--- config.mk ---
export PLATFORM = asap7
export DESIGN_NAME = song_recorder
export DESIGN_NICKNAME = d
export VERILOG_FILES = /design/src/rtl/song_pkg.sv /design/src/rtl/hold_timer.sv /design/src/rtl/song_recorder.sv
export SDC_FILE = /design/constraint.sdc
export NUM_CORES = 1
export LEC_CHECK = 0
export ABC_AREA = 1
export BUFFER_PORTS_ARGS = -buffer_cell BUFx3_ASAP7_75t_R
export CAP_MARGIN = 30
export CORE_AREA = 1.5 1.5 19.9 12.8
export CORNER = TC
export DETAILED_ROUTE_END_ITERATION = 12
export DIE_AREA = 0 0 21.4 14.3
export PLACE_DENSITY_LB_ADDON = 0.12
export SETUP_SLACK_MARGIN = 5.0
export SLEW_MARGIN = 20
export SYNTH_ARGS = -nofsm -noshare
export SYNTH_HDL_FRONTEND = slang
export SYNTH_HIERARCHICAL = 1
export SYNTH_MINIMUM_KEEP_SIZE = 0
export SYNTH_SLANG_ARGS = --single-unit
--- constraint.sdc ---
# times in ps, capacitances in fF
create_clock -name clk -period 468 [get_ports clk]
set_clock_uncertainty 5 [all_clocks]
set_input_delay 46.8 -clock clk [delete_from_list [all_inputs] [get_ports clk]]
set_output_delay 46.8 -clock clk [all_outputs]
set_load 1 [all_outputs]
--- src/rtl/song_pkg.sv ---
// song_pkg: shared widths, entry layout, terminator constant and FSM states for the song recorder
package song_pkg;
  localparam int NOTE_W = 4;
  localparam int DUR_W = 26;
  localparam int ADDR_W = 5;
  localparam logic [NOTE_W-1:0] NOTE_REST = '0;
  typedef struct packed {
    logic [NOTE_W-1:0] note;
    logic [DUR_W-1:0]  dur;
  } entry_t;
  localparam entry_t TERMINATOR = '{note: NOTE_REST, dur: '0};
  typedef enum logic [2:0] {
    IDLE  = 3'd0,
    ARMED = 3'd1,
    TRACK = 3'd2,
    TERM  = 3'd3,
    DONE  = 3'd4
  } state_e;
endpackage

--- src/rtl/hold_timer.sv ---
// hold_timer: saturating hold-duration counter with key-change and minimum-length flags
module hold_timer #(
  parameter int NOTE_W = song_pkg::NOTE_W,
  parameter int DUR_W = song_pkg::DUR_W,
  parameter int MIN_DURATION = 1_000_000
) (
  input  logic              clk,
  input  logic              rst,
  input  logic [NOTE_W-1:0] key_i,
  input  logic [NOTE_W-1:0] cur_key_i,
  input  logic              load_i,
  input  logic              inc_i,
  output logic [DUR_W-1:0]  dur_o,
  output logic              change_o,
  output logic              qual_o
);
  localparam logic [DUR_W-1:0] MIN_DUR = DUR_W'(MIN_DURATION);
  logic [DUR_W-1:0] dur_q, dur_d;
  always_comb dur_d = load_i ? DUR_W'(1) : (inc_i && !(&dur_q)) ? dur_q + DUR_W'(1) : dur_q;
  always_ff @(posedge clk)
    if (rst) dur_q <= '0;
    else dur_q <= dur_d;
  assign dur_o = dur_q;
  assign change_o = key_i != cur_key_i;
  assign qual_o = dur_q >= MIN_DUR;
endmodule

--- src/rtl/song_recorder.sv ---
// song_recorder: times key holds and writes {note, duration} entries plus a terminator to song memory.
// Define SONG_RECORDER_REST_EN to also record qualifying silent gaps as rest entries.
module song_recorder #(
  parameter int ADDR_W = song_pkg::ADDR_W,
  parameter int NOTE_W = song_pkg::NOTE_W,
  parameter int DUR_W = song_pkg::DUR_W,
  parameter int MIN_DURATION = 1_000_000
) (
  input  logic              clk,
  input  logic              rst,
  input  logic              record_start,
  input  logic              record_stop,
  input  logic [NOTE_W-1:0] user_input,
  output logic              mem_we,
  output logic [ADDR_W-1:0] mem_addr,
  output logic [NOTE_W-1:0] mem_note,
  output logic [DUR_W-1:0]  mem_duration,
  output logic              recording,
  output logic [ADDR_W:0]   entry_count,
  output logic              full,
  output logic              key_on,
  output logic [NOTE_W-1:0] key
);
  import song_pkg::*;
  localparam logic [ADDR_W:0] LAST = (ADDR_W+1)'((1 << ADDR_W) - 1);
  state_e state_q, state_d;
  logic [NOTE_W-1:0] cur_key_q, cur_key_d, note_q, note_d;
  logic [DUR_W-1:0] dur_q, dur_d, dur_cnt;
  logic [ADDR_W:0] cnt_q, cnt_d;
  logic full_q, full_d, we_q, we_d, entry_q, entry_d;
  logic load, inc, change, qual, keep, close, wrap;
  hold_timer #(.NOTE_W(NOTE_W), .DUR_W(DUR_W), .MIN_DURATION(MIN_DURATION)) u_timer (
    .clk(clk), .rst(rst), .key_i(user_input), .cur_key_i(cur_key_q),
    .load_i(load), .inc_i(inc), .dur_o(dur_cnt), .change_o(change), .qual_o(qual)
  );
  assign close = record_stop | change;
`ifdef SONG_RECORDER_REST_EN
  // a rest still open when recording stops is trailing silence and is dropped
  assign keep = qual & ((cur_key_q != NOTE_REST) | ~record_stop);
`else
  assign keep = qual & (cur_key_q != NOTE_REST);
`endif
  // the write that fills the last slot ends recording without a terminator
  assign wrap = we_q & entry_q & (cnt_q == LAST);
  always_comb begin
    state_d = state_q;
    cur_key_d = cur_key_q;
    note_d = note_q;
    dur_d = dur_q;
    cnt_d = cnt_q + (ADDR_W+1)'(we_q & entry_q);
    full_d = full_q;
    we_d = 1'b0;
    entry_d = 1'b0;
    load = 1'b0;
    inc = 1'b0;
    case (state_q)
      IDLE, DONE:
        if (record_start) begin
          state_d = ARMED;
          cnt_d = '0;
          full_d = 1'b0;
        end
      ARMED:
        if (record_stop) state_d = TERM;
        else if (user_input != NOTE_REST) begin
          state_d = TRACK;
          cur_key_d = user_input;
          load = 1'b1;
        end
      TRACK:
        if (close) begin
          we_d = keep;
          entry_d = keep;
          note_d = cur_key_q;
          dur_d = dur_cnt;
          if (record_stop) state_d = TERM;
          else begin
            cur_key_d = user_input;
            load = 1'b1;
          end
        end else inc = 1'b1;
      TERM: begin
        we_d = ~full_q;
        {note_d, dur_d} = TERMINATOR;
        state_d = DONE;
      end
      default: state_d = IDLE;
    endcase
    if (wrap) begin
      full_d = 1'b1;
      state_d = DONE;
      we_d = 1'b0;
      entry_d = 1'b0;
    end
  end
  always_ff @(posedge clk)
    if (rst) begin
      state_q <= IDLE;
      cur_key_q <= '0;
      note_q <= '0;
      dur_q <= '0;
      cnt_q <= '0;
      full_q <= 1'b0;
      we_q <= 1'b0;
      entry_q <= 1'b0;
    end else begin
      state_q <= state_d;
      cur_key_q <= cur_key_d;
      note_q <= note_d;
      dur_q <= dur_d;
      cnt_q <= cnt_d;
      full_q <= full_d;
      we_q <= we_d;
      entry_q <= entry_d;
    end
  // reset also cancels a write already registered for this cycle
  assign mem_we = we_q & ~rst;
  assign mem_addr = cnt_q[ADDR_W-1:0];
  assign mem_note = note_q;
  assign mem_duration = dur_q;
  assign recording = (state_q == ARMED) | (state_q == TRACK) | (state_q == TERM);
  assign entry_count = cnt_q;
  assign full = full_q;
  assign key_on = (state_q == TRACK) & (cur_key_q != NOTE_REST);
  assign key = (state_q == TRACK) ? cur_key_q : '0;
endmodule

--- asap7_excerpts/config.mk ---
# Some lines of asap7/config.mk
# The design's config.mk overrides what is set with ?=.
export DONT_USE_CELLS          = *x1p*_ASAP7* *xp*_ASAP7*
export DONT_USE_CELLS          += SDF* ICG*
export IO_PLACER_H             ?= M4
export IO_PLACER_V             ?= M5
export MIN_ROUTING_LAYER       ?= M2
export MIN_CLK_ROUTING_LAYER   ?= M4
export MAX_ROUTING_LAYER       ?= M7
--- asap7_excerpts/tech.lef ---
# Some lines of asap7/lef/asap7_tech_1x_201209.lef
LAYER M1
  TYPE ROUTING ;
  DIRECTION VERTICAL ;
  PITCH 0.036 ;
  WIDTH 0.018 ;
END M1
LAYER M2
  TYPE ROUTING ;
  DIRECTION HORIZONTAL ;
  WIDTH 0.018 ;
  PITCH 0.045 0.036 ;
END M2
LAYER M3
  TYPE ROUTING ;
  DIRECTION VERTICAL ;
  PITCH 0.036 ;
  WIDTH 0.018 ;
END M3
LAYER M4
  TYPE ROUTING ;
  DIRECTION HORIZONTAL ;
  PITCH 0.048 ;
  WIDTH 0.024 ;
END M4
LAYER M5
  TYPE ROUTING ;
  DIRECTION VERTICAL ;
  PITCH 0.048 ;
  WIDTH 0.024 ;
END M5
LAYER M6
  TYPE ROUTING ;
  DIRECTION HORIZONTAL ;
  PITCH 0.064 ;
  WIDTH 0.032 ;
END M6
LAYER M7
  TYPE ROUTING ;
  DIRECTION VERTICAL ;
  PITCH 0.064 ;
  WIDTH 0.032 ;
  TYPE ROUTING ;
  DIRECTION VERTICAL ;
END M7
# Some lines of asap7/lef/asap7sc7p5t_28_R_1x_220121a.lef
SITE asap7sc7p5t
  CLASS CORE ;
  SIZE 0.054 BY 0.270 ;
END asap7sc7p5t
--- asap7_excerpts/setRC.tcl ---
# Some lines of asap7/setRC.tcl
# Resistance in kohm and capacitance in fF, per um of wire. Final timing uses extracted values instead.
set_layer_rc -layer M2 -resistance 4.62311E-02 -capacitance 1.84542E-01
set_layer_rc -layer M3 -resistance 3.63251E-02 -capacitance 1.53955E-01
set_layer_rc -layer M4 -resistance 2.03083E-02 -capacitance 1.89434E-01
set_layer_rc -layer M5 -resistance 1.93005E-02 -capacitance 1.71593E-01
set_layer_rc -layer M6 -resistance 1.18619E-02 -capacitance 1.76146E-01
set_layer_rc -layer M7 -resistance 1.25311E-02 -capacitance 1.47030E-01
set_wire_rc -signal -resistance 3.23151E-02 -capacitance 1.73323E-01
set_wire_rc -clock -resistance 5.13971E-02 -capacitance 1.44549E-01
--- asap7_excerpts/cells.lib ---
/* Parts of the Liberty data used for synthesis and timing (excerpt, values as in the source). It
   holds, for a selection of cell families, the type with the most instances after synthesis of run
   1. It also covers part of the worst setup path after layout of run 1. Some of that path's arcs
   have their delay table, in full. Units and nominal conditions, the same in each file, are given
   once. Other cells, attributes and tables are omitted. */
/* asap7/lib/NLDM/asap7sc7p5t_INVBUF_RVT_TT_nldm_220122.lib.gz */
library (asap7sc7p5t_INVBUF_RVT_TT_nldm_211120) {
  delay_model : table_lookup;
  capacitive_load_unit (1,ff);
  leakage_power_unit : "1pW";
  time_unit : "1ps";
  voltage_unit : "1V";
  nom_temperature : 25;
  nom_voltage : 0.7;
  operating_conditions (PVT_0P7V_25C) {
    process : 1;
    temperature : 25;
    voltage : 0.7;
  }
  cell (INVx1_ASAP7_75t_R) {
    area : 0.04374;
    leakage_power () {
      value : 51.1588;
    }
    pin (Y) {
      direction : output;
      function : "!A";
    }
    pin (A) {
      direction : input;
      capacitance : 0.619928;
    }
  }
}
/* asap7/lib/NLDM/asap7sc7p5t_SEQ_RVT_TT_nldm_220123.lib */
library (asap7sc7p5t_SEQ_RVT_TT_nldm_220123) {
  cell (DFFHQNx1_ASAP7_75t_R) {
    area : 0.2916;
    leakage_power () {
      value : 229.737;
    }
    pin (QN) {
      direction : output;
      function : "IQN";
    }
    pin (CLK) {
      direction : input;
      capacitance : 0.474736;
    }
    pin (D) {
      direction : input;
      capacitance : 0.558822;
    }
    ff (IQN,IQNN) {
      clocked_on : "CLK";
      next_state : "!D";
    }
  }
}
/* asap7/lib/NLDM/asap7sc7p5t_SIMPLE_RVT_TT_nldm_211120.lib.gz */
library (asap7sc7p5t_SIMPLE_RVT_TT_nldm_211120) {
  lu_table_template (delay_template_7x7_x1) {
    variable_1 : input_net_transition;
    variable_2 : total_output_net_capacitance;
  }
  cell (AND2x2_ASAP7_75t_R) {
    area : 0.08748;
    leakage_power () {
      value : 149.786;
    }
    pin (Y) {
      direction : output;
      function : "(A * B)";
    }
    pin (A) {
      direction : input;
      capacitance : 0.483326;
    }
    pin (B) {
      direction : input;
      capacitance : 0.526322;
    }
  }
  cell (NAND2x1_ASAP7_75t_R) {
    area : 0.08748;
    leakage_power () {
      value : 91.2355;
    }
    pin (Y) {
      direction : output;
      function : "(!A) + (!B)";
    }
    pin (A) {
      direction : input;
      capacitance : 0.990183;
    }
    pin (B) {
      direction : input;
      capacitance : 0.990331;
    }
  }
  cell (NOR2x1_ASAP7_75t_R) {
    area : 0.08748;
    leakage_power () {
      value : 82.0628;
    }
    pin (Y) {
      direction : output;
      function : "(!A * !B)";
    }
    pin (A) {
      direction : input;
      capacitance : 1.00136;
    }
    pin (B) {
      direction : input;
      capacitance : 1.01718;
    }
  }
  cell (NOR2x2_ASAP7_75t_R) {
    area : 0.1458;
    pin (Y) {
      direction : output;
      function : "(!A * !B)";
      timing () {
        related_pin : "B";
        timing_sense : negative_unate;
        timing_type : combinational;
        cell_rise (delay_template_7x7_x1) {
          index_1 ("5, 10, 20, 40, 80, 160, 320");
          index_2 ("1.44, 2.88, 5.76, 11.52, 23.04, 46.08, 92.16");
          values ( \
            "8.34589, 11.2507, 17.0118, 28.2723, 50.7796, 95.738, 185.601", \
            "9.89096, 12.8734, 18.6496, 29.9308, 52.5435, 97.4514, 187.264", \
            "12.4282, 16.01, 21.7877, 33.1574, 55.6265, 100.49, 190.381", \
            "15.8227, 20.4957, 27.949, 39.6375, 62.1807, 107.256, 196.874", \
            "20.1114, 26.5314, 36.6688, 52.0416, 75.9927, 120.925, 210.315", \
            "25.5267, 34.1195, 47.5992, 68.4126, 100.217, 147.987, 238.288", \
            "32.1251, 43.3743, 61.5303, 89.5269, 132.023, 196.224, 293.337" \
          );
        }
      }
    }
    pin (A) {
      direction : input;
      capacitance : 1.93079;
    }
    pin (B) {
      direction : input;
      capacitance : 2.05083;
    }
  }
  cell (OR2x2_ASAP7_75t_R) {
    area : 0.08748;
    pin (Y) {
      direction : output;
      function : "(A) + (B)";
      timing () {
        related_pin : "B";
        timing_sense : positive_unate;
        timing_type : combinational;
        cell_fall (delay_template_7x7_x1) {
          index_1 ("5, 10, 20, 40, 80, 160, 320");
          index_2 ("1.44, 2.88, 5.76, 11.52, 23.04, 46.08, 92.16");
          values ( \
            "22.7402, 26.1801, 31.8515, 41.8772, 60.9155, 98.477, 173.418", \
            "24.0987, 27.5225, 33.2169, 43.2571, 62.3079, 99.8879, 174.817", \
            "27.3217, 30.7461, 36.4453, 46.491, 65.5452, 103.114, 178.033", \
            "33.2661, 36.7419, 42.4701, 52.54, 71.5134, 109.112, 184.046", \
            "41.655, 45.286, 51.1951, 61.4608, 80.6826, 118.15, 193.069", \
            "53.1033, 57.0376, 63.2255, 73.6393, 92.5639, 130.781, 205.428", \
            "68.0405, 72.4828, 79.3239, 90.0236, 109.318, 146.76, 221.716" \
          );
        }
      }
    }
    pin (A) {
      direction : input;
      capacitance : 0.506717;
    }
    pin (B) {
      direction : input;
      capacitance : 0.520764;
    }
  }
}
# --- Cells and area after synthesis of run 1, for the excerpt's cell types ---
synth_cells_by_type:
  columns: ["lib_cell", "n", "total_area_um2"]
  rows:
  - ["INVx1", 84, 3.674]
  - ["DFFHQNx1", 72, 20.995]
  - ["NOR2x1", 47, 4.112]
  - ["AND2x2", 41, 3.587]
  - ["NAND2x1", 36, 3.149]
  - ["NOR2x2", 18, 2.624]
  - ["OR2x2", 3, 0.262]
  - ["other types (26)", 185, 21.622]
  - ["total", 486, 60.026]

# --- Cell delays on the worst setup path of the routed design of run 1 ---
# Loads are pin plus wire capacitance. Wire resistance can move a delay away from a plain table lookup.
layout_launch:
  path_type: "register to register"
  launch_clk_at_ps: 63.1
layout_arcs:
  columns: ["lib_cell", "arc", "edges", "input_wire_delay_ps", "in_slew_ps", "output_load_fF", "arc_delay_ps"]
  rows:
  - ["DFFHQNx1", "CLK to QN", "rise to fall", 0.0, 21.1, 3.40, 66.4]
  - ["INVx1", "A to Y", "fall to rise", 0.2, 39.2, 1.77, 22.1]
  - ["XOR2x2", "B to Y", "rise to fall", 0.2, 26.0, 1.04, 30.0]
  - ["OR4x1", "D to Y", "fall to fall", 0.2, 10.5, 0.90, 38.8]
  - ["OR2x2", "B to Y", "fall to fall", 0.1, 15.1, 4.70, 32.6]
  - ["NOR2x2", "A to Y", "fall to rise", 0.3, 23.1, 3.99, 19.3]
  - ["NOR2x2", "A to Y", "rise to fall", 0.3, 32.3, 9.19, 30.1]
  - ["AND2x2", "B to Y", "fall to fall", 2.5, 42.7, 2.68, 34.1]
  - ["NOR2x2", "A to Y", "fall to rise", 0.2, 15.0, 1.41, 12.0]
  - ["INVx1", "A to Y", "rise to fall", 0.1, 18.9, 15.43, 55.7]
  - ["AO21x1", "B to Y", "fall to fall", 6.9, 117.1, 2.08, 45.1]
  - ["NOR2x2", "B to Y", "fall to rise", 0.1, 21.2, 0.73, 10.8]
layout_capture:
  arrival_ps: 471.2
  required_time_ps: 515.4
  path_slack_ps: 44.2

==> impl_metrics.csv, run 1 <==
group,metric,value,unit
power_and_ir_drop,p_per_area,5450,nW/um^2
place,dp.cells,603,
floorplan,die_x,21.4,um
setup_path,cp-end-kind,"register",
cts,htreeDepth,3,
sta,final.min_clock_period,424,ps
grt,grt_use_m3,7.79,%
routing,routedWlPerCell,2.07,um
place,gp_congestion,0.530,
grt,grtUsagem4,2.58,%
routing,drt_iter0_drc,59,
finish,nNetsFinal,541,
setup_path,cp-start-kind,"register",
setup_path,crit_chain,"INVx1 -> XOR2x2 -> OR4x1 -> OR2x2 -> NOR2x2 -> NOR2x2 -> AND2x2 -> NOR2x2 -> INVx1 -> AO21x1 -> NOR2x2",
routing,drt.antenna.violating_nets,0,
routing,vias_per_cell,6.46,
cts,clock_latency,64,ps
cts,cts.path.max_buffers,2,
setup_path,crit_slowest_cell,"DFFHQNx1",
power_and_ir_drop,p_leak,0.0616,uW
setup_path,cp_data_arrival_time,471,ps
grt,grt_usage,5.13,%
status,status,"finished clean",
grt,grt_max_degree,31,
cts,cts_num_sinks,72,
setup_path,r2r_cells,11,
setup_path,rr_endpoint,"u_timer/dur_o[12]",
cts,path_clk_slew,21,ps
grt,top_usage_layer,"M2",
finish,drive_gt1_share,30.4,%
yosys,synth_top_area_share,35.0,%
yosys,yosysSeqAreaShare,35.0,%
sta,max_clock_freq,2.36,GHz
floorplan,die-area,306,um^2
sta,finalHoldViolations,0,
routing,first_pass_iters,3,
yosys,yosys_register_bits,72,
place,dp_hpwl,947,um
finish,fillers,962,
min_path,hold-path-endpoint,"cur_key_q[0]",
finish,final_cells,618,
setup_path,cp_max_fo,16,
grt,grt_util_m2,13.7,%
cts,cts_root_buf,"BUFx4",
sta,setup_viol,0,
place,post-place-ws,45.3,ps
yosys,synth_nets,494,
setup_path,r2r-start,"cur_key_q[0]",
finish,diodes,0,
sta,rsz0062_at_grt,"no",
yosys,synth.avg_cell_area,0.124,um^2
finish,mostFrequentLayoutCells,"INVx1, DFFHQNx1, BUFx3, NOR2x1, AND2x2",
place,io_buffers,56,
min_path,hold_start,"user_input[0]",
finish,area_growth,10.5,%
yosys,syn-cell-area,60.0,um^2
yosys,ys_types,33,
yosys,synthCells,486,
routing,route.vias.total,3990,
sta,worst_pin_slew,185,ps
grt,grt_pass1_wl,1960,um
finish,final_common_cell,"INVx1",
yosys,synth_area_leaders,"DFFHQNx1, NOR2x1, AO22x1, AOI21x1, INVx1",
min_path,hold_class,"in -> reg",
sta,relSlewSlack,42.3,%
setup_path,critPathKind,"reg -> reg",
cts,cts_tree,"built",
yosys,synth_top_cell_by_area,"DFFHQNx1",
routing,routed_wl,1280,um
floorplan,die_h,14.3,um
floorplan,rows,41,
setup_path,ff2ff_setup_slack,44,ps
floorplan,core_area,203,um^2
run,maxCapViolations,0,
grt,overflow,0,
cts,cts_buffers,9,
sta,tns,0,ps
min_path,min_path_cells,3,
floorplan,start_util,29.5,%
cts,ctsResizeCount,0,
grt,first_global_vias,3563,
routing,drcViolationCount,0,
power_and_ir_drop,irDropWorstVdd,1.59,mV
floorplan,ioPinCount,57,
yosys,yosysWarnings,33,
sta,finalCritPeriodShare,90.6,%
setup_path,required,515,ps
setup_path,slowest_delay,66,ps
setup_path,crit_top_cell,"NOR2x2",
sta,setup_ws,44.2,ps
sta,drv_slew,0,
## routing by layer
metal / vias to the layer above / routed length [um] / part of all wire (%)
M6: 0 / 0 / 0
M5: 0 / 32 / 2.5
M3: 176 / 487 / 38
M7: - / 0 / 0
M4: 36 / 100 / 7.8
M1: 1630 / - / -
M2: 2148 / 658 / 51
## how the worst max path moves through the flow
stage,from,endpoint,cells after the start
floorplan,cur_key_q[0],u_timer/dur_o[16],12
global placement,cur_key_q[0],u_timer/dur_o[14],11
detailed placement,cur_key_q[0],u_timer/dur_o[12],11
CTS,cur_key_q[0],u_timer/dur_o[12],11
global route,cur_key_q[0],u_timer/dur_o[14],11
finish,cur_key_q[0],u_timer/dur_o[12],11
## cells in the mapped netlist
master    number
AND2x2        41
AND3x1         9
AND4x1         4
AND4x2         2
AO21x1        23
AO22x1        30
AOI21x1       32
BUFx10         1
BUFx12f        2
BUFx2         14
BUFx3          2
BUFx4f         1
BUFx6f         6
DFFHQNx1      72
INVx1         84
INVx3          1
INVx8          1
NAND2x1       36
NAND2x2        3
NAND3x1        9
NAND3x2        1
NOR2x1        47
NOR2x2        18
NOR3x1         2
OA21x2        10
OAI21x1       17
OAI22x1        1
OR2x2          3
OR2x4          2
OR3x1          2
OR4x1          4
OR5x1          1
XOR2x2         5
## stage by stage
step | hold WS [ps] | power, uW | cell area (um^2) | utilization, %
after floorplan | 36.5 | 255 | 60.0 | -
after global placement | 48.7 | 259 | 64.8 | 31.9
after detailed placement | 48.8 | 258 | 64.8 | 31.9
after CTS | 5.32 | 367 | 66.3 | 32.6
after global routing | 4.71 | 376 | 66.3 | 32.6
final | 9.14 | 362 | 66.3 | 32.6
## final cells by class
type / instances / area (um^2) / share of cell area [%]
Tap cell: 82 / 2.39 / 3.61
Timing Repair Buffer: 62 / 5.41 / 8.16
Multi-Input combinational cell: 302 / 32.2 / 48.6
Clock buffer: 14 / 1.41 / 2.13
Sequential cell: 72 / 21.0 / 31.7
Inverter: 86 / 3.89 / 5.87
## logic make-up after synthesis
family / after synthesis / synth area share, %
buffers and inverters: 112 / 11.3
and+or+nand+nor: 184 / 31.0
AOI/OAI and AO/OA: 113 / 21.4
xor gates and xnor gates: 5 / 1.34
DFF: 72 / 35.0
## state kept, by name, indices dropped and copies added, names as in the netlist
register	cells
u_timer/dur_o	26
entry_count	6
entry_q	1
we_q	1
mem_duration	26
state_q	3
full	1
mem_note	4
cur_key_q	4
## where the power goes
part           leakage (uW)  total, uW  switching [uW]  internal [uW]
combinational        0.0442       59.2            38.1           21.1
sequential           0.0158        191            5.46            186
clock               0.00162        111            60.9           50.4
## timing repair
item / CTS / global route
setup endpoints to repair: 0 / 0
endpoints found under the hold margin: 4 / 0
hold buffers: 1 / 0
setup buffers: 0 / 0
## worst max-delay path, delay by kind of cell (launching register included)
family / cells / cell delay (ps)
AO/OA/AOI/OAI: 1 / 45
XOR/XNOR: 1 / 30
buffers and inverters: 2 / 78
flip-flops: 1 / 66
AND/OR/NAND/NOR: 7 / 178
No activity file was read; power rests on OpenSTA's default activity.
==> inputs of run 2 (changes only) <==
Settings changed: ABC_AREA 1 to not set, CORE_AREA 1.5 1.5 19.9 12.8 to 1.5 1.5 18.6 12, DIE_AREA 0 0 21.4 14.3 to 0 0 20.1 13.5.
==> run 2 against run 1 <==
Core utilization grew 0.99 points. Clock power is 20% higher. Critical path depth is 3 lower. First-iteration DRC count is 1.7% lower. Critical endpoint is now u_timer/dur_o[17]. Largest cell class unchanged. Fmax increased by 5.4%.
==> impl_metrics.csv, run 2 <==
group,metric,value,unit
cts,cts_setup_buffers,0,
power_and_ir_drop,p_per_area,6100,nW/um^2
cts,htreeDepth,3,
place,dpl_cell_area,57.0,um^2
floorplan,ioPinCount,57,
grt,grt_usage,5.22,%
routing,dr_wl_m4,81,um
finish,diodes,0,
sta,max_clock_freq,2.49,GHz
routing,drt.antenna.violating_nets,0,
grt,first_global_vias,3291,
place,dp_hpwl,829,um
floorplan,die_h,13.5,um
routing,vias_per_cell,6.85,
grt,grt_pass1_wl,1770,um
routing,first_pass_iters,4,
floorplan,die-area,271,um^2
yosys,yosys_register_bits,72,
cts,cts_root_buf,"BUFx4",
finish,fin_util,33.6,%
routing,routed_wl,1150,um
setup_path,cp-end-kind,"register",
sta,setup_viol,0,
finish,fillers,823,
finish,final_cells,541,
cts,cts_buffers,9,
sta,setup_ws,66.0,ps
setup_path,required,522,ps
finish,stdcell_area,58.9,um^2
power_and_ir_drop,p_int,270,uW
power_and_ir_drop,switchingPower,89.2,uW
floorplan,die_x,20.1,um
power_and_ir_drop,irDropWorstVdd,1.34,mV
yosys,synth_top_cell_by_area,"DFFHQNx1",
place,gp_congestion,0.543,
finish,mostFrequentLayoutCells,"INVx1, DFFHQNx1, BUFx3, AND2x2, AO22x1",
power_and_ir_drop,pwr-share-clk,37.0,%
finish,final_common_cell,"INVx1",
routing,drt-m2-wl,580,um
sta,finalCritPeriodShare,85.9,%
floorplan,core_area,175,um^2
yosys,synthCells,414,
sta,drv_slew,0,
floorplan,start_util,29.6,%
yosys,async_flop_share,0,%
yosys,ys_types,33,
setup_path,cp_max_fo,18,
sta,rsz0062_at_grt,"no",
cts,cts_num_sinks,72,
routing,drt_iter0_drc,58,
cts,path_clk_slew,24,ps
place,dp.cells,524,
yosys,yosysSeqAreaShare,40.5,%
power_and_ir_drop,switching_share,24.9,%
routing,routedWlPerCell,2.13,um
routing,drcViolationCount,0,
run,maxCapViolations,0,
floorplan,rows,38,
power_and_ir_drop,p_seq_share,52.4,%
yosys,synth_flop_cell,"DFFHQNx1",
setup_path,cp-start-kind,"register",
setup_path,critPathKind,"reg -> reg",
sta,final.min_clock_period,402,ps
power_and_ir_drop,combPwrFrac,10.6,%
sta,tns,0,ps
finish,drive_gt1_share,33.3,%
cts,clock_latency,65,ps
place,post-place-ws,73.9,ps
grt,grt_max_degree,36,
yosys,synth_area_leaders,"DFFHQNx1, AO22x1, AND2x2, INVx1, AND3x1",
yosys,synthTopCellsByCount,"INVx1, DFFHQNx1, AND2x2",
power_and_ir_drop,p_leak,0.0584,uW
routing,m3_length,459,um
sta,worst_pin_slew,223,ps
yosys,synth_nets,422,
place,io_buffers,56,
finish,area_growth,13.6,%
yosys,synth.avg_cell_area,0.125,um^2
yosys,yosysMostFrequentCell,"INVx1",
min_path,hold_class,"in -> reg",
setup_path,cp_data_arrival_time,456,ps
status,status,"finished clean",
yosys,syn-cell-area,51.8,um^2
routing,route.vias.total,3704,
finish,nNetsFinal,468,
cts,cts_tree,"built",
sta,finalHoldViolations,0,
yosys,yosysWarnings,33,
yosys,synth_top_area_share,40.5,%
grt,overflow,0,
sta,relSlewSlack,30.3,%
cts,cts.path.max_buffers,2,
run 2: changes by cell type in the layout (fill, tap and decap cells not counted), sizes merged, moves of 10 or more:
| cell | previous run | this run |
|---|---|---|
| NOR2 | 65 | 10 |
| NAND2 | 39 | 11 |
| AOI21 | 32 | 7 |
| AND3 | 9 | 30 |
| OR3 | 2 | 20 |
| OAI21 | 17 | 2 |
| OA211 | 0 | 10 |
run 2: cell type report:
cell class / instances / area, um^2 / share of cell area [%]
Timing Repair Buffer: 60 / 5.23 / 8.89
Clock inverter: 1 / 0.0729 / 0.124
Inverter: 77 / 3.40 / 5.77
Sequential cell: 72 / 21.0 / 35.7
Clock buffer: 15 / 1.75 / 2.97
Tap cell: 76 / 2.22 / 3.77
Multi-Input combinational cell: 240 / 25.2 / 42.8
run 2: per-layer routing:
metal  GRT usage, %  share of wire, %  up-vias
M1                -                 -     1491
M2             13.6                50     2000
M3             8.19                40      165
M4             2.38               7.0       48
M5             1.54               2.8        0
M6                0                 0        0
M7                0                 0        -
run 2: power groups by stage:
stage	clock (uW)	sequential, uW	combinational (uW)
global placement	0	196	38.1
CTS	136	188	38.3
floorplan	0	195	34.1
detailed placement	0	196	37.9
finish	133	188	38.1
global route	142	188	40.2
run 2: cells by family after synthesis:
group / synth area share [%]
compound gates: 18.8
xor+xnor: 1.86
buf+inv: 10.8
flops: 40.5
simple gates: 28.0
run 2: metrics by stage:
| stage | power, uW | hold slack (ps) |
|---|---|---|
| 2_1_floorplan | 229 | 48.0 |
| 5_1_grt | 370 | 1.79 |
| 4_1_cts | 362 | 4.07 |
| 3_3_place_gp | 234 | 52.7 |
| 6_report | 359 | 7.59 |
| 3_5_place_dp | 234 | 52.7 |
run 2: critical path, cell delays in order, from the launching register on:
cell      delay [ps]
DFFHQNx1          60
INVx1             21
XOR2x2            38
OR4x1             24
AND5x1            57
NOR2x1            30
INVx1             27
NOR2x1            61
OA211x2           70
run 2: path summary, 6_finish.rpt:
| path | start | to | slack [ps] | cells after the start |
|---|---|---|---|---|
| min | user_input[0] | cur_key_q[0] | 8 | 2 |
| max | cur_key_q[0] | u_timer/dur_o[17] | 66 | 8 |
| min reg2reg | u_timer/dur_o[25] | u_timer/dur_o[25] | 53 | 1 |
| max reg2reg | cur_key_q[0] | u_timer/dur_o[17] | 66 | 8 |
run 2: what timing repair did:
item,CTS,global route
resized for setup,0,0
hold buffers,1,0
endpoints found under the hold margin,1,0
==> inputs of run 3 (changes only) <==
Settings changed: HOLD_SLACK_MARGIN set to 10.0.
==> run 3 against run 2 <==
Routed wire length increased by 0.61%. Die area stayed put. Fmax grew 0.36%. Combinational power increased by 2%. Critical endpoint unchanged. Largest cell class unchanged.
==> impl_metrics.csv, run 3 (synthesis results as in run 2) <==
group,metric,value,unit
cts,cts_tree,"built",
routing,routedWlPerCell,2.12,um
grt,top_usage_layer,"M2",
setup_path,ff2ff_setup_slack,67,ps
setup_path,startpoint,"cur_key_q[0]",
sta,drv_slew,0,
setup_path,slowest_delay,70,ps
setup_path,cp-start-kind,"register",
grt,first_global_vias,3331,
place,gp_congestion,0.543,
finish,nNetsFinal,473,
routing,vias_per_cell,6.79,
sta,rsz0062_at_grt,"no",
setup_path,required,522,ps
cts,cts_root_buf,"BUFx4",
grt,grt_pass1_wl,1780,um
min_path,hold_start,"record_start",
floorplan,die_x,20.1,um
sta,relSlewSlack,31.2,%
cts,cts_buffers,9,
routing,drt-m2-wl,577,um
grt,grtUsagem4,2.40,%
routing,drt_iter0_drc,59,
place,dp_hpwl,829,um
finish,stdcell_area,59.2,um^2
place,io_buffers,56,
setup_path,crit_chain,"INVx1 -> XOR2x2 -> OR4x1 -> AND5x1 -> NOR2x1 -> INVx1 -> NOR2x1 -> OA211x2",
sta,setup_viol,0,
setup_path,cp_data_arrival_time,455,ps
sta,final.min_clock_period,401,ps
sta,worst_pin_slew,220,ps
grt,overflow,0,
min_path,min_path_cells,4,
floorplan,rows,38,
min_path,hold_class,"in -> reg",
finish,area_growth,14.3,%
sta,finalCritPeriodShare,85.6,%
status,status,"finished clean",
sta,finalHoldViolations,0,
grt,grt_usage,5.24,%
finish,drive_gt1_share,34.0,%
grt,grt_use_m3,8.26,%
routing,drt.antenna.violating_nets,0,
power_and_ir_drop,p_leak,0.0588,uW
floorplan,die_h,13.5,um
cts,htreeDepth,3,
setup_path,r2r-start,"cur_key_q[0]",
setup_path,critPathKind,"reg -> reg",
finish,diodes,0,
power_and_ir_drop,power.total,360,uW
floorplan,core_area,175,um^2
routing,dr_wl_m4,84,um
setup_path,crit_slowest_cell,"OA211x2",
cts,cts_num_sinks,72,
routing,m3_length,465,um
floorplan,start_util,29.6,%
finish,fin_util,33.8,%
cts,clock_latency,65,ps
finish,final_common_cell,"INVx1",
power_and_ir_drop,p_per_area,6070,nW/um^2
power_and_ir_drop,irDropWorstVdd,1.35,mV
sta,max_clock_freq,2.50,GHz
min_path,hold-path-endpoint,"state_q[2]",
setup_path,cp_max_fo,18,
routing,routed_wl,1160,um
setup_path,rr_endpoint,"u_timer/dur_o[17]",
sta,tns,0,ps
floorplan,die-area,271,um^2
place,dpl_cell_area,57.0,um^2
grt,grt_max_degree,36,
setup_path,r2r_cells,8,
finish,mostFrequentLayoutCells,"INVx1, DFFHQNx1, BUFx3, AND2x2, AO22x1",
grt,grt_util_m2,13.6,%
cts,ctsResizeCount,0,
cts,cts.path.max_buffers,2,
run,maxCapViolations,0,
setup_path,cp-end-kind,"register",
floorplan,ioPinCount,57,
cts,path_clk_slew,24,ps
routing,first_pass_iters,4,
routing,drcViolationCount,0,
routing,route.vias.total,3707,
==> run 3: cell count changes in the layout (fill, tap and decap cells not counted), sizes merged <==
cell / change
BUF: +5
==> run 3: timing repair <==
item,CTS,global route
hold buffers,6,0
endpoints found under the hold margin,7,0
setup buffers,0,0
==> run 3: how the worst max path moves through the flow <==
stage / end / slack (ps) / cells after the start
6_report: u_timer/dur_o[17] / 67 / 8
5_1_grt: u_timer/dur_o[17] / 54 / 8
4_1_cts: u_timer/dur_o[17] / 70 / 8
3_5_place_dp: u_timer/dur_o[22] / 74 / 10
3_3_place_gp: u_timer/dur_o[17] / 78 / 8
2_1_floorplan: u_timer/dur_o[22] / 92 / 10
==> run 3: worst max-delay path: cells and delay by family, from the launching register on <==
kind            cells  cell delay (ps)
simple gates        4              171
buf+inv             2               47
flops               1               60
xor+xnor            1               38
compound gates      1               70
==> run 3: metal layers <==
metal | share of wire [%] | vias up
M3 | 40 | 165
M2 | 50 | 1995
M7 | 0 | -
M1 | - | 1501
M6 | 0 | 0
M4 | 7.2 | 46
M5 | 2.8 | 0
==> run 3: area by class of cell <==
cell class	count	area, um^2
clock buffer	15	1.75
clock inverter	1	0.0729
fill	818	116
inverter	77	3.40
multi-input combinational	240	25.2
sequential	72	21.0
tap	76	2.22
timing repair buffer	65	5.60
==> run 3: per-stage QoR <==
step / hold slack (ps) / setup WS [ps] / std cells
5_1_grt: 13.9 / 54.1 / 546
3_5_place_dp: 52.7 / 73.9 / 524
6_report: 18.4 / 67.4 / 546
3_3_place_gp: 52.7 / 77.5 / 524
2_1_floorplan: 48.0 / 91.6 / 414
4_1_cts: 15.2 / 69.6 / 546
==> run 3: where the power goes <==
part | switching, uW | internal [uW] | leakage [uW]
registers | 2.87 | 185 | 0.0158
logic | 22.1 | 16.7 | 0.0407
clock network | 64.4 | 68.3 | 0.00228
